[config.mk]
export PLATFORM = asap7
export DESIGN_NAME = pc_gen
export DESIGN_NICKNAME = d
export VERILOG_FILES = /design/src/rtl/pc_gen.sv
export SDC_FILE = /design/constraint.sdc
export NUM_CORES = 1
export LEC_CHECK = 0
export BUFFER_PORTS_ARGS = -buffer_cell BUFx3_ASAP7_75t_R
export CORE_MARGIN = 2
export CORE_UTILIZATION = 50
export CORNER = TC
export DETAILED_ROUTE_END_ITERATION = 16
export GPL_TIMING_DRIVEN = 1
export PLACE_DENSITY_LB_ADDON = 0.2
export SYNTH_ARGS = -nofsm -noshare
export SYNTH_HDL_FRONTEND = slang
export SYNTH_SLANG_ARGS = --single-unit
[constraint.sdc]
# times in ps, capacitances in fF
create_clock -name clk -period 830 [get_ports clk]
set_input_delay 124.5 -clock clk [delete_from_list [all_inputs] [get_ports clk]]
set_output_delay 124.5 -clock clk [all_outputs]
set_load 5 [all_outputs]
[src/rtl/pc_gen.sv]
// rtl/pc_gen.sv - fetch PC generator with branch/jump resolution, stall-pending redirect and exception entry
module pc_gen #(
    parameter logic [31:0] RESET_PC   = 32'h0000_3000,
    parameter logic [31:0] EXC_VECTOR = 32'h0000_4180,
    parameter int          DELAY_SLOT = 1
) (
    input  logic        clk,
    input  logic        reset,
    input  logic        stall,
    input  logic [31:0] pc_d,
    input  logic [2:0]  npc_op,
    input  logic [2:0]  br_op,
    input  logic [31:0] rs_val,
    input  logic [31:0] rt_val,
    input  logic [15:0] imm16,
    input  logic [25:0] instr_index,
    input  logic        exc_req,
    input  logic        eret,
    input  logic [31:0] epc,
    output logic [31:0] pc,
    output logic [31:0] link_addr,
    output logic        redirect,
    output logic        pend_valid,
    output logic        addr_err
);

    typedef enum logic {
        RUN  = 1'b0,
        PEND = 1'b1
    } state_t;

    state_t      r_state;
    state_t      w_state_nxt;
    logic [31:0] r_pc;
    logic [31:0] w_pc_nxt;
    logic [31:0] r_pend_tgt;
    logic [31:0] w_pend_tgt_nxt;
    logic        r_addr_err;
    logic        w_addr_err_nxt;

    logic [31:0] w_pc_d_plus4;
    logic [31:0] w_br_target;
    logic [31:0] w_j_target;
    logic [31:0] w_target;
    logic [31:0] w_load_tgt;
    logic        w_taken;
    logic        w_redirect;

    assign w_pc_d_plus4 = pc_d + 32'd4;
    assign w_br_target  = w_pc_d_plus4 + {{14{imm16[15]}}, imm16, 2'b00};
    assign w_j_target   = {w_pc_d_plus4[31:28], instr_index, 2'b00};

    always_comb begin
        w_taken = 1'b0;
        case (br_op)
            3'd0:    w_taken = (rs_val == rt_val);
            3'd1:    w_taken = (rs_val != rt_val);
            3'd2:    w_taken = ($signed(rs_val) <= 32'sd0);
            3'd3:    w_taken = ($signed(rs_val) >  32'sd0);
            3'd4:    w_taken = ($signed(rs_val) <  32'sd0);
            3'd5:    w_taken = ($signed(rs_val) >= 32'sd0);
            default: w_taken = 1'b0;
        endcase
    end

    always_comb begin
        w_redirect = 1'b0;
        w_target   = w_j_target;
        case (npc_op)
            3'd1: begin
                w_redirect = w_taken;
                w_target   = w_br_target;
            end
            3'd2, 3'd3: w_redirect = 1'b1;
            3'd4: begin
                w_redirect = 1'b1;
                w_target   = rs_val;
            end
            default: w_redirect = 1'b0;
        endcase
    end

    // Pending target has priority over a fresh redirect on the unstall edge
    assign w_load_tgt = (r_state == PEND) ? r_pend_tgt : w_target;

    always_comb begin
        w_state_nxt    = r_state;
        w_pc_nxt       = r_pc;
        w_pend_tgt_nxt = r_pend_tgt;
        w_addr_err_nxt = 1'b0;
        if (exc_req) begin
            w_pc_nxt    = EXC_VECTOR;
            w_state_nxt = RUN;
        end else if (eret) begin
            w_pc_nxt    = epc;
            w_state_nxt = RUN;
        end else if (stall) begin
            if (w_redirect) begin
                w_pend_tgt_nxt = w_target;
                w_state_nxt    = PEND;
            end
        end else if ((r_state == PEND) || w_redirect) begin
            w_state_nxt = RUN;
            // Misaligned targets trap to the exception vector instead of being fetched
            if (w_load_tgt[1:0] != 2'b00) begin
                w_pc_nxt       = EXC_VECTOR;
                w_addr_err_nxt = 1'b1;
            end else begin
                w_pc_nxt = w_load_tgt;
            end
        end else begin
            w_pc_nxt = r_pc + 32'd4;
        end
    end

    always_ff @(posedge clk or posedge reset) begin
        if (reset) begin
            r_state    <= RUN;
            r_pc       <= RESET_PC;
            r_pend_tgt <= 32'd0;
            r_addr_err <= 1'b0;
        end else begin
            r_state    <= w_state_nxt;
            r_pc       <= w_pc_nxt;
            r_pend_tgt <= w_pend_tgt_nxt;
            r_addr_err <= w_addr_err_nxt;
        end
    end

    assign pc         = r_pc;
    assign pend_valid = (r_state == PEND);
    assign addr_err   = r_addr_err;
    assign redirect   = w_redirect;
    assign link_addr  = pc_d + ((DELAY_SLOT != 0) ? 32'd8 : 32'd4);

endmodule

### After elaboration in Yosys (flattened, before gate mapping)

Cells that the tools add are included.

* flip-flop bits (word level): 66
* input port bits: 181
* output and inout bits: 67
* word-level logic and storage cells: 53

* $add $sub $neg: 4
* order comparisons: 4
* equal/unequal tests: 13
* mux-type cells: 19
* bitwise gates (word level): 2
* reductions and logical operators: 7

Operators with widths (count)
* $mux W32: 6
* $add A32 B3 Y32 const B: 2
* $pmux W32 S2: 1
* $add A32 B32 Y32: 1
* $add A32 B4 Y32 const B: 1
* $eq A32 B32 Y1: 1
* $ge A32 B1 Y1 const B: 1
* $gt A32 B1 Y1 const B: 1
* $le A32 B1 Y1 const B: 1
* $lt A32 B1 Y1 const B: 1
* $ne A32 B32 Y1: 1
* $eq A3 B2 Y1 const B: 4
* $mux W1: 10
* $eq A3 B3 Y1 const B: 3
* $eq A3 B1 Y1 const B: 2
* $pmux W1 S6: 1
* $ne A4 B1 Y1 const B: 1
* $reduce_and A4 Y1: 1
* $reduce_bool A4 Y1: 1
* $logic_not A3 Y1: 1
* $ne A3 B1 Y1 const B: 1
* $reduce_or A3 Y1: 1
* $not A1 Y1: 2
* $pmux W1 S2: 1
* 3 further kinds: 3

### Depth between registers and ports, before layout

Gate-level depths: netlist of run 1.

* word-level depth: 10
* gate-level depth with buffers: 18
* gate-level depth less buffers: 15

### Worst setup path after synthesis of run 1

No wires, ideal clock.

* kind: input port to flip-flop
* from: input pc_d[2]
* to: register r_pc[25] (netlist: pc[25])
* library setup time: 23.0 ps
* data arrival time: 623.8 ps
* required time: 807.0 ps
* slack: 183.2 ps
* cell stages on the path: 18
* path buffers: 3
* cell sequence: BUFx2 BUFx2 BUFx2 INVx1 AND2x2 FAx1 INVx1 FAx1 INVx1 MAJx2 OA211x2 OA21x2 OR3x1 AND3x1 OA211x2 OA21x2 OR5x1 AOI21x1

* word-level cells in the longest chain between the ends: 9

RTL lines
* from (decl): line 10 `input logic [31:0] pc_d,`
* $add A32 B3 Y32: line 49 `assign w_pc_d_plus4 = pc_d + 32'd4;`
* $add A32 B32 Y32: line 50 `assign w_br_target = w_pc_d_plus4 + {{14{imm16[15]}}, imm16, 2'b00};`
* $pmux W32 S2: line 69 `case (npc_op)`
* $mux W32: line 84 `assign w_load_tgt = (r_state == PEND) ? r_pend_tgt : w_target;`
* $mux W32: line 105 `if (w_load_tgt[1:0] != 2'b00) begin`
* $mux W32: line 102 `end else if ((r_state == PEND) || w_redirect) begin`
* $mux W32: line 97 `end else if (stall) begin`
* $mux W32: line 94 `end else if (eret) begin`
* $mux W32: line 91 `if (exc_req) begin`
* to (signal assigned): line 124 `r_pc <= w_pc_nxt;`
* to (decl): line 34 `logic [31:0] r_pc;`

No other way between the ends. The select of a mux whose other input is x is not followed.
A chain may end at the register's enable or synchronous reset.

### Worst setup path after layout of run 1

* from: input pc_d[7]
* to: output link_addr[30]

* word-level cells in the longest chain between the ends: 1

RTL lines
* $add A32 B4 Y32: line 134 `assign link_addr = pc_d + ((DELAY_SLOT != 0) ? 32'd8 : 32'd4);`
* to (decl): line 21 `output logic [31:0] link_addr,`

No other way between the ends.

==> results of run 1 <==
flip-flops by register name (all words and copies together), names as in the netlist:
name,flops
pend_valid,1
pc,32
r_pend_tgt,32
addr_err,1
cells by family after synthesis:
kind of cell | after synthesis | synth area share (%)
AND/OR/NAND/NOR | 414 | 27.1
AO/OA/AOI/OAI | 387 | 31.7
buffers and inverters | 181 | 7.19
XOR/XNOR | 138 | 15.3
flip-flops | 66 | 17.3
adder cells (fa/ha/maj) | 14 | 1.37
other | 1 | 0.0302
where the power goes:
part / switching [W] / leakage, nW / internal [W]
Combinational: 0.000109 / 114 / 0.000114
Sequential: 0.0000124 / 11.5 / 0.0000996
Clock: 0.0000377 / 2.17 / 0.0000322
cells in the final DEF (no fill, tap or decap), types with 28 or more instances in the layout:
cell type and n:
TIEHIx1 66, NOR2x1 31, AND3x1 79, AO221x1 33
NAND2x1 75, AND2x2 58, INVx1 98, BUFx3 256
AO21x1 89, OA211x2 28, AND4x1 44, OA21x2 89
DFFASRHQNx1 66, OAI21x1 34, XNOR2x2 115, OR3x1 43
worst max path at each step:
stage	cells past startpoint	startpoint	to
6_report	9	pc_d[7]	link_addr[30]
5_1_grt	9	pc_d[7]	link_addr[29]
4_1_cts	9	pc_d[7]	link_addr[29]
3_5_place_dp	9	pc_d[7]	link_addr[29]
3_3_place_gp	9	pc_d[7]	link_addr[30]
2_1_floorplan	18	pc_d[2]	pc[25]
area by class of cell:
| cell class | count | share of cell area, % |
|---|---|---|
| clock buffer | 11 | 0.783 |
| clock inverter | 5 | 0.250 |
| inverter | 99 | 2.56 |
| multi-input combinational | 953 | 64.6 |
| sequential | 66 | 14.8 |
| tap | 124 | 2.13 |
| tie | 66 | 1.70 |
| timing repair buffer | 256 | 13.2 |
synthesized netlist by cell type (10+ instances only):
library cell	count	share of area (%)
XNOR2x2	115	13
INVx1	99	3.0
AO21x1	89	5.4
OA21x2	89	6.3
AND3x1	79	4.8
BUFx2	75	3.8
NAND2x1	75	4.5
DFFASRHQNx1	66	17
AND2x2	58	3.5
AND4x1	44	3.1
OR3x1	43	2.6
OAI21x1	34	2.7
AO221x1	33	3.3
NOR2x1	31	1.9
OA211x2	28	2.3
AO22x1	27	2.4
AOI21x1	27	2.2
OR2x2	23	1.4
XOR2x2	22	2.4
OR4x1	21	1.5
AOI22x1	15	1.5
OR5x1	13	1.0
MAJx2	12	1.1
AO31x2	10	1.6
per-layer routing:
| layer | GRT usage (%) | wire length [microns] | vias to the layer above |
|---|---|---|---|
| M1 | - | - | 4801 |
| M2 | 25.8 | 1540 | 6973 |
| M3 | 22.4 | 2020 | 930 |
| M4 | 3.95 | 547 | 150 |
| M5 | 3.89 | 242 | 0 |
| M6 | 0 | 0 | 0 |
| M7 | 0 | 0 | - |
per-stage QoR:
stage | util, % | area (sq um) | hold WS [ps] | power, W | setup WS (ps)
floorplan | - | 148 | 54.9 | 0.000284 | 183
global placement | 59.1 | 168 | 57.3 | 0.000335 | 176
detailed placement | 59.1 | 168 | 57.3 | 0.000336 | 172
CTS | 59.7 | 169 | 56.5 | 0.000405 | 172
global route | 59.7 | 169 | 58.5 | 0.000418 | 161
finish | 59.7 | 169 | 56.9 | 0.000405 | 169
==> flow_summary_export.csv, run 1 <==
group,metric,value,unit
clock_network,cts_root_buffer,"BUFx4",
clock_network,clock_path_buffers,2,
worst_setup_path,r2r_cells,11,
pwr,ir_drop,0.780,mV
clock_network,cts_num_sinks,66,
timing,period_needed,661,ps
synthesis,async_flop_share,100,%
pwr,power.leakage,128,nW
die,core-area,284,sq um
worst_setup_path,crit_type,"input port to output pin",
route,postRouteAntennaNets,0,
layout,area_growth,16.9,%
synthesis,synth_area_per_cell,0.121,sq um
die,io_pins,248,
worst_setup_path,r2r_slack,283,ps
job,drv_cap,0,
timing,post-route-period-util,79.6,%
synthesis,netlist_area,145,sq um
worst_setup_path,path_cells,"BUFx3 -> AND5x2 -> AND4x1 -> AND2x2 -> AND4x1 -> AND3x1 -> AND3x1 -> XNOR2x2 -> BUFx3",
route,drt_iter0_drc,435,
place,dp_hpwl,3.56,mm
route,first_pass_iters,4,
status,status,"finished, final reports clean",
place,placed_cells,1564,
synthesis,ys_ff_latch,66,
grt,grt.total_usage,11.5,%
place,portBuffers,247,
timing,fmax,1.51,GHz
clock_network,cts_tree,"done",
min_path,min_delay_worst_endpoint,"r_pend_tgt[25]",
grt,grt_pass1_vias,11500,
timing,fin_setup_tns,0,ps
route,drc_errors,0,
timing,hold_viol_final,0,
worst_setup_path,rr_startpoint,"pc[6]",
worst_setup_path,start_kind,"input port",
layout,instances_no_fill,1580,
die,die_w,21.0,microns
synthesis,ys_seq_area_share,17.3,%
grt,grt_max_degree,67,
grt,grt_pass1_wl,6.47,mm
synthesis,ys.flop_type,"DFFASRHQNx1",
die,core.rowCount,62,
route,avgViaCountPerCell,8.14,
clock_network,postCtsResizedCells,0,
worst_setup_path,cp.required,706,ps
die,start_util,51.0,%
timing,maxSlewViolCount,0,
grt,overflow,0,
die,die_h,21.0,microns
worst_setup_path,critPathCaptureType,"output pin",
die,fp.dieArea,442,sq um
route,wl_per_cell,2.75,microns
worst_setup_path,cp_num_buf_inv,2,
timing,skew,4.17,ps
route,postRouteWirelength,4.35,mm
pwr,power.density,2390,nW/um^2
timing,slew_headroom,25.7,%
min_path,hp-class,"flip-flop to flip-flop",
timing,rsz0062_at_grt,"no",
synthesis,syn_inst,1201,
synthesis,ys_types,43,
timing,setup-violations-final,0,
layout,nFillCells,1635,
clock_network,cts_max_level,3,
place,gp_congestion,0.592,
layout,multi_input_area,109,sq um
worst_setup_path,cp_top_family,"simple AND/OR/NAND/NOR gates",
clock_network,post_cts.repair.setup_buffers,0,
worst_setup_path,r2r-end,"pc[31]",
layout,fin_nets,1634,
min_path,hp-start,"r_pend_tgt[25]",
layout,diodes,0,
layout,drive_gt1_share,44.7,%
route,vias,12900,
synthesis,ys_warn_count,1,
clock_network,clk_latency,64,ps
clock_network,cts_buffers,9,
timing,worst_slew_pin_slew,238,ps
min_path,holdPathStages,1,
layout,seq_area,25.0,sq um
worst_setup_path,crit_arrival,536,ps
worst_setup_path,slowest_delay,104,ps
worst_setup_path,worst-path-max-fanout,19,
clock_network,clk_pin_slew,24,ps
clock_network,postCtsHoldBufs,0,
worst_setup_path,crit_slowest_cell,"AND4x1",
No activity file was read; power rests on OpenSTA's default activity.
==> run 2, diff against run 1 <==
Settings changed: ABC_AREA set to 1.
Clock period 830 ps to 670 ps, I/O delays scaled along.
==> flow_summary_export.csv, run 2 <==
group,metric,value,unit
synthesis,ys_warn_count,1,
timing,maxSlewViolCount,0,
worst_setup_path,start_kind,"input port",
worst_setup_path,crit_arrival,570,ps
min_path,hp-class,"input port to flip-flop",
route,postRouteAntennaNets,0,
synthesis,synth_most_common_cell,"NAND2x1",
synthesis,ys_top_cells_by_area,"DFFASRHQNx1 17%, AOI21x1 11%, NAND2x1 11%",
place,post-place-ws,71.8,ps
die,start_util,51.0,%
clock_network,cts_root_buffer,"BUFx4",
clock_network,cts_max_level,3,
layout,drive_gt1_share,30.0,%
worst_setup_path,rr_startpoint,"pc[2]",
die,core-area,293,sq um
clock_network,clk_latency,62,ps
die,die_h,21.3,microns
synthesis,synth_area_per_cell,0.112,sq um
grt,grt_max_degree,47,
job,drv_cap,0,
clock_network,cts_num_sinks,66,
worst_setup_path,r2r_slack,173,ps
clock_network,cts_buffers,9,
route,vias,12400,
clock_network,cts_tree,"done",
die,die_w,21.3,microns
layout,area_growth,17.8,%
layout,final_core_util,60.1,%
synthesis,netlist_top_cells_count,"185 x NAND2x1, 169 x INVx1, 166 x NOR2x1",
timing,post-route-period-util,78.9,%
worst_setup_path,cp.required,711,ps
synthesis,ys.flop_type,"DFFASRHQNx1",
layout,layout_common_cells,"259 x BUFx3, 185 x NAND2x1, 168 x INVx1, 166 x NOR2x1, 143 x AOI21x1",
worst_setup_path,worst-path-max-fanout,13,
timing,rsz0062_at_grt,"no",
layout,diodes,0,
place,dp_hpwl,3.47,mm
die,core.rowCount,63,
clock_network,clock_path_buffers,2,
grt,grt_pass1_wl,6.17,mm
timing,period_needed,529,ps
timing,fmax,1.89,GHz
clock_network,post_cts.repair.setup_buffers,0,
timing,skew,4.25,ps
synthesis,ys_seq_area_share,16.7,%
grt,overflow,0,
worst_setup_path,setup.worst_path.start,"pc_d[2]",
synthesis,syn_inst,1339,
synthesis,yosysTopAreaCellShare,16.7,%
timing,hold_viol_final,0,
synthesis,yosysTopAreaCell,"DFFASRHQNx1",
route,drc_errors,0,
synthesis,async_flop_share,100,%
worst_setup_path,crit_type,"input port to flip-flop",
synthesis,ys_types,37,
place,portBuffers,247,
timing,worst_slew_pin_slew,235,ps
route,drt_iter0_drc,204,
worst_setup_path,endpoint,"pc[23]",
clock_network,postCtsHoldBufs,0,
worst_setup_path,r2r-end,"pc[31]",
clock_network,clk_pin_slew,22,ps
place,placed_cells,1736,
timing,setup-violations-final,0,
synthesis,netlist_area,149,sq um
grt,grt_pass1_vias,11200,
timing,fin_setup_tns,0,ps
route,avgViaCountPerCell,7.09,
layout,final_common_cell,"BUFx3",
layout,fin_nets,1804,
route,postRouteWirelength,4.04,mm
timing,layout_setup_ws,141,ps
place,gp_congestion,0.578,
worst_setup_path,critPathCaptureType,"flip-flop",
grt,grt.total_usage,10.6,%
die,io_pins,248,
route,first_pass_iters,4,
timing,slew_headroom,26.7,%
status,status,"finished, final reports clean",
worst_setup_path,r2r_cells,15,
pwr,power.leakage,126,nW
die,fp.dieArea,453,sq um
timing,fin_hold_ws,53.2,ps
route,wl_per_cell,2.31,microns
pwr,power.density,2750,nW/um^2
layout,instances_no_fill,1750,
synthesis,ys_ff_latch,66,
pwr,ir_drop,0.988,mV
clock_network,postCtsResizedCells,0,
[run 2: cell count changes after synthesis, sizes merged, moves of 56 or more]
cell	before	now
XNOR2	116	26
INV	99	172
OAI21	34	105
NAND2	75	191
XOR2	22	78
NOR2	32	172
OA21	89	29
AOI21	27	143
[run 2: critical path: stages]
cell	delay, ps
BUFx3	30
INVx1	43
NOR2x1	40
NAND2x2	42
NOR2x2	32
NAND2x1	29
NAND2x1	18
XOR2x2	39
NOR2x1	19
NAND2x1	24
NOR2x1	18
INVx1	14
OAI21x1	14
XOR2x2	37
AOI21x1	15
AOI21x1	19
OAI21x1	14
AOI21x1	16
[run 2: stage by stage]
stage / total power, W / instance area (sq um)
2_1_floorplan: 0.000347 / 152
3_3_place_gp: 0.000411 / 175
3_5_place_dp: 0.000413 / 175
4_1_cts: 0.000486 / 176
5_1_grt: 0.000503 / 176
6_report: 0.000485 / 176
[run 2: cell type report]
class,count,area (sq um)
Clock buffer,14,1.39
Inverter,172,7.60
Tie cell,66,2.89
Sequential cell,66,25.0
Timing Repair Buffer,259,22.7
Fill cell,1724,117
Tap cell,126,3.67
Multi-Input combinational cell,1047,113
[run 2: how the worst min path moves through the flow]
stage / start / to / slack, ps / depth (start not counted)
5_1_grt: epc[1] / pc[1] / 51 / 2
3_5_place_dp: pc[8] / pc[8] / 58 / 1
3_3_place_gp: pc[8] / pc[8] / 57 / 1
4_1_cts: epc[1] / pc[1] / 53 / 2
2_1_floorplan: pc[8] / pc[8] / 56 / 1
6_report: epc[1] / pc[1] / 53 / 2
[run 2: cells by family (layout without fill, tap and decap cells)]
| logic type | count (synthesis) | after routing | share of synthesized area (%) |
|---|---|---|---|
| and+or+nand+nor | 526 | 526 | 33.1 |
| AOI/OAI and AO/OA | 413 | 413 | 30.8 |
| buffers and inverters | 225 | 445 | 7.73 |
| xor gates and xnor gates | 104 | 104 | 11.2 |
| DFF | 66 | 66 | 16.7 |
| adders and majority gates | 4 | 4 | 0.449 |
| other | 1 | 66 | 0.0293 |
[run 2: metal layers]
metal  routed length (microns)  vias up  track usage (%)
M1                           -     4896                -
M2                        1440     6551             22.7
M3                        1890      795             20.7
M4                         442      169             3.78
M5                         271        0             4.39
M6                           0        0                0
M7                           0        -                0
[run 2: report_power, final]
| part | switching (W) | total, W | internal [W] |
|---|---|---|---|
| clock network | 0.0000390 | 0.0000739 | 0.0000349 |
| logic | 0.000154 | 0.000276 | 0.000121 |
| registers | 0.0000151 | 0.000135 | 0.000120 |
==> run 3, diff against run 2 <==
Clock period 670 ps to 485 ps, I/O delays scaled along.
==> flow_summary_export.csv, run 3 (same netlist as run 2, synthesis figures left out) <==
group,metric,value,unit
die,core-area,293,sq um
route,vias,13100,
clock_network,cts_num_sinks,66,
job,drv_cap,0,
place,gp_congestion,0.557,
die,core.rowCount,63,
pwr,p_sw,0.000297,W
clock_network,clock_path_buffers,2,
layout,layout_common_cells,"424 x BUFx3, 185 x NAND2x1, 168 x INVx1, 166 x NOR2x1, 143 x AOI21x1",
place,dp_hpwl,3.64,mm
grt,grt_pass1_vias,12400,
clock_network,cts_tree,"done",
layout,drive_gt1_share,36.7,%
worst_setup_path,crit_arrival,509,ps
grt,grt_max_degree,46,
layout,area_growth,28.3,%
worst_setup_path,critPathCaptureType,"flip-flop",
pwr,power.density,3790,nW/um^2
timing,rsz0062_at_grt,"no",
place,portBuffers,247,
worst_setup_path,crit_type,"flip-flop to flip-flop",
worst_setup_path,slowest_delay,68,ps
clock_network,cts_buffers,9,
layout,fin_nets,1974,
timing,post-route-period-util,95.8,%
timing,skew,4.05,ps
status,status,"finished, final reports clean",
route,avgViaCountPerCell,6.84,
worst_setup_path,cp.required,530,ps
die,start_util,51.0,%
die,fp.dieArea,453,sq um
route,first_pass_iters,4,
clock_network,clk_latency,62,ps
timing,setup-violations-final,0,
grt,grt_pass1_wl,6.37,mm
timing,fmax,2.15,GHz
timing,maxSlewViolCount,0,
pwr,pwr-share-seq,25.7,%
worst_setup_path,crit_slowest_cell,"DFFASRHQNx1",
place,placed_cells,1904,
pwr,power,0.000727,W
timing,worst_slew_pin_slew,210,ps
pwr,p_sw_share,40.9,%
route,postRouteAntennaNets,0,
pwr,power_frac_comb,56.6,%
pwr,clkPwrFrac,17.7,%
layout,diodes,0,
layout,instances_no_fill,1922,
die,io_pins,248,
layout,multi_input_area,113,sq um
die,die_w,21.3,microns
timing,fin_setup_tns,0,ps
route,postRouteWirelength,4.13,mm
clock_network,cts_max_level,3,
timing,fin_hold_ws,26.3,ps
layout,seq_area,25.0,sq um
timing,hold_viol_final,0,
timing,period_needed,464,ps
pwr,ir_drop,1.37,mV
layout,nFillCells,1745,
timing,slew_headroom,34.3,%
worst_setup_path,start_kind,"flip-flop",
pwr,power.leakage,152,nW
pwr,p_int,0.000430,W
grt,overflow,0,
route,drt_iter0_drc,165,
route,drc_errors,0,
route,wl_per_cell,2.15,microns
min_path,hp-class,"input port to flip-flop",
worst_setup_path,worst-path-max-fanout,7,
layout,final_common_cell,"BUFx3",
clock_network,clk_pin_slew,22,ps
grt,grt.total_usage,10.8,%
die,die_h,21.3,microns
clock_network,cts_root_buffer,"BUFx4",
worst_setup_path,path_cells,"INVx1 -> NAND2x1 -> NOR2x1 -> AND3x1 -> AND3x1 -> NAND2x1 -> NOR2x1 -> AND3x2 -> AND2x2 -> INVx1 -> OR3x1 -> XOR2x2 -> AO21x1 -> AOI21x1 -> OAI21x1",
-- run 3: cell count changes in the layout (fill, tap and decap cells not counted), sizes merged --
| cell | delta |
|---|---|
| BUF | +172 |
-- run 3: worst paths after layout --
path                       slack, ps  cells after the start      to   start
max in group asynchronous        306                      3  pc[18]   reset
setup / recovery                  21                     15  pc[31]   pc[3]
hold reg to reg                   59                      1   pc[8]   pc[8]
hold / removal                    26                      2   pc[1]  epc[1]
min in group asynchronous         52                      2   pc[6]   reset
setup reg to reg                  21                     15  pc[31]   pc[3]
-- run 3: routing by layer --
layer	part of all wire, %	global-route usage, %	wire, microns
M6	0	0	0
M3	48	21.9	1980
M7	0	0	0
M2	34	22.2	1420
M5	7.0	4.62	287
M4	11	3.76	443
-- run 3: critical path: cells and delay by family, from the launching register on --
kind	cells	cell delay, ps
AO/OA/AOI/OAI	3	48
XOR/XNOR	1	34
buffers and inverters	2	35
flip-flops	1	68
AND/OR/NAND/NOR	9	258
-- run 3: metrics by stage --
step                setup WS (ps)  utilization, %  area (sq um)
floorplan                   0.689               -           152
global placement            -7.70            64.7           190
detailed placement          -14.3            64.7           190
CTS                          9.10            65.4           192
global route                 3.07            65.4           192
finish                       20.5            65.4           192
-- run 3: repair_timing --
action                     4_1_cts  5_1_grt
setup buffers                    0        2
gates resized for setup          0        1
setup endpoints to repair        0        4
hold buffers                     0        0
-- run 3: area by class of cell --
class / count / area share, %
Clock buffer: 16 / 1.00
Inverter: 172 / 3.96
Sequential cell: 66 / 13.1
Tie cell: 66 / 1.51
Timing Repair Buffer: 429 / 19.7
Multi-Input combinational cell: 1047 / 58.8
Tap cell: 126 / 1.92
-- run 3: power by group through the flow --
| stage | Clock, W | Combinational (W) | Sequential [W] |
|---|---|---|---|
| 3_3_place_gp | 0 | 0.000408 | 0.000190 |
| 4_1_cts | 0.000129 | 0.000412 | 0.000187 |
| 3_5_place_dp | 0 | 0.000411 | 0.000190 |
| 5_1_grt | 0.000134 | 0.000431 | 0.000188 |
| 2_1_floorplan | 0 | 0.000291 | 0.000188 |
| 6_report | 0.000129 | 0.000412 | 0.000187 |
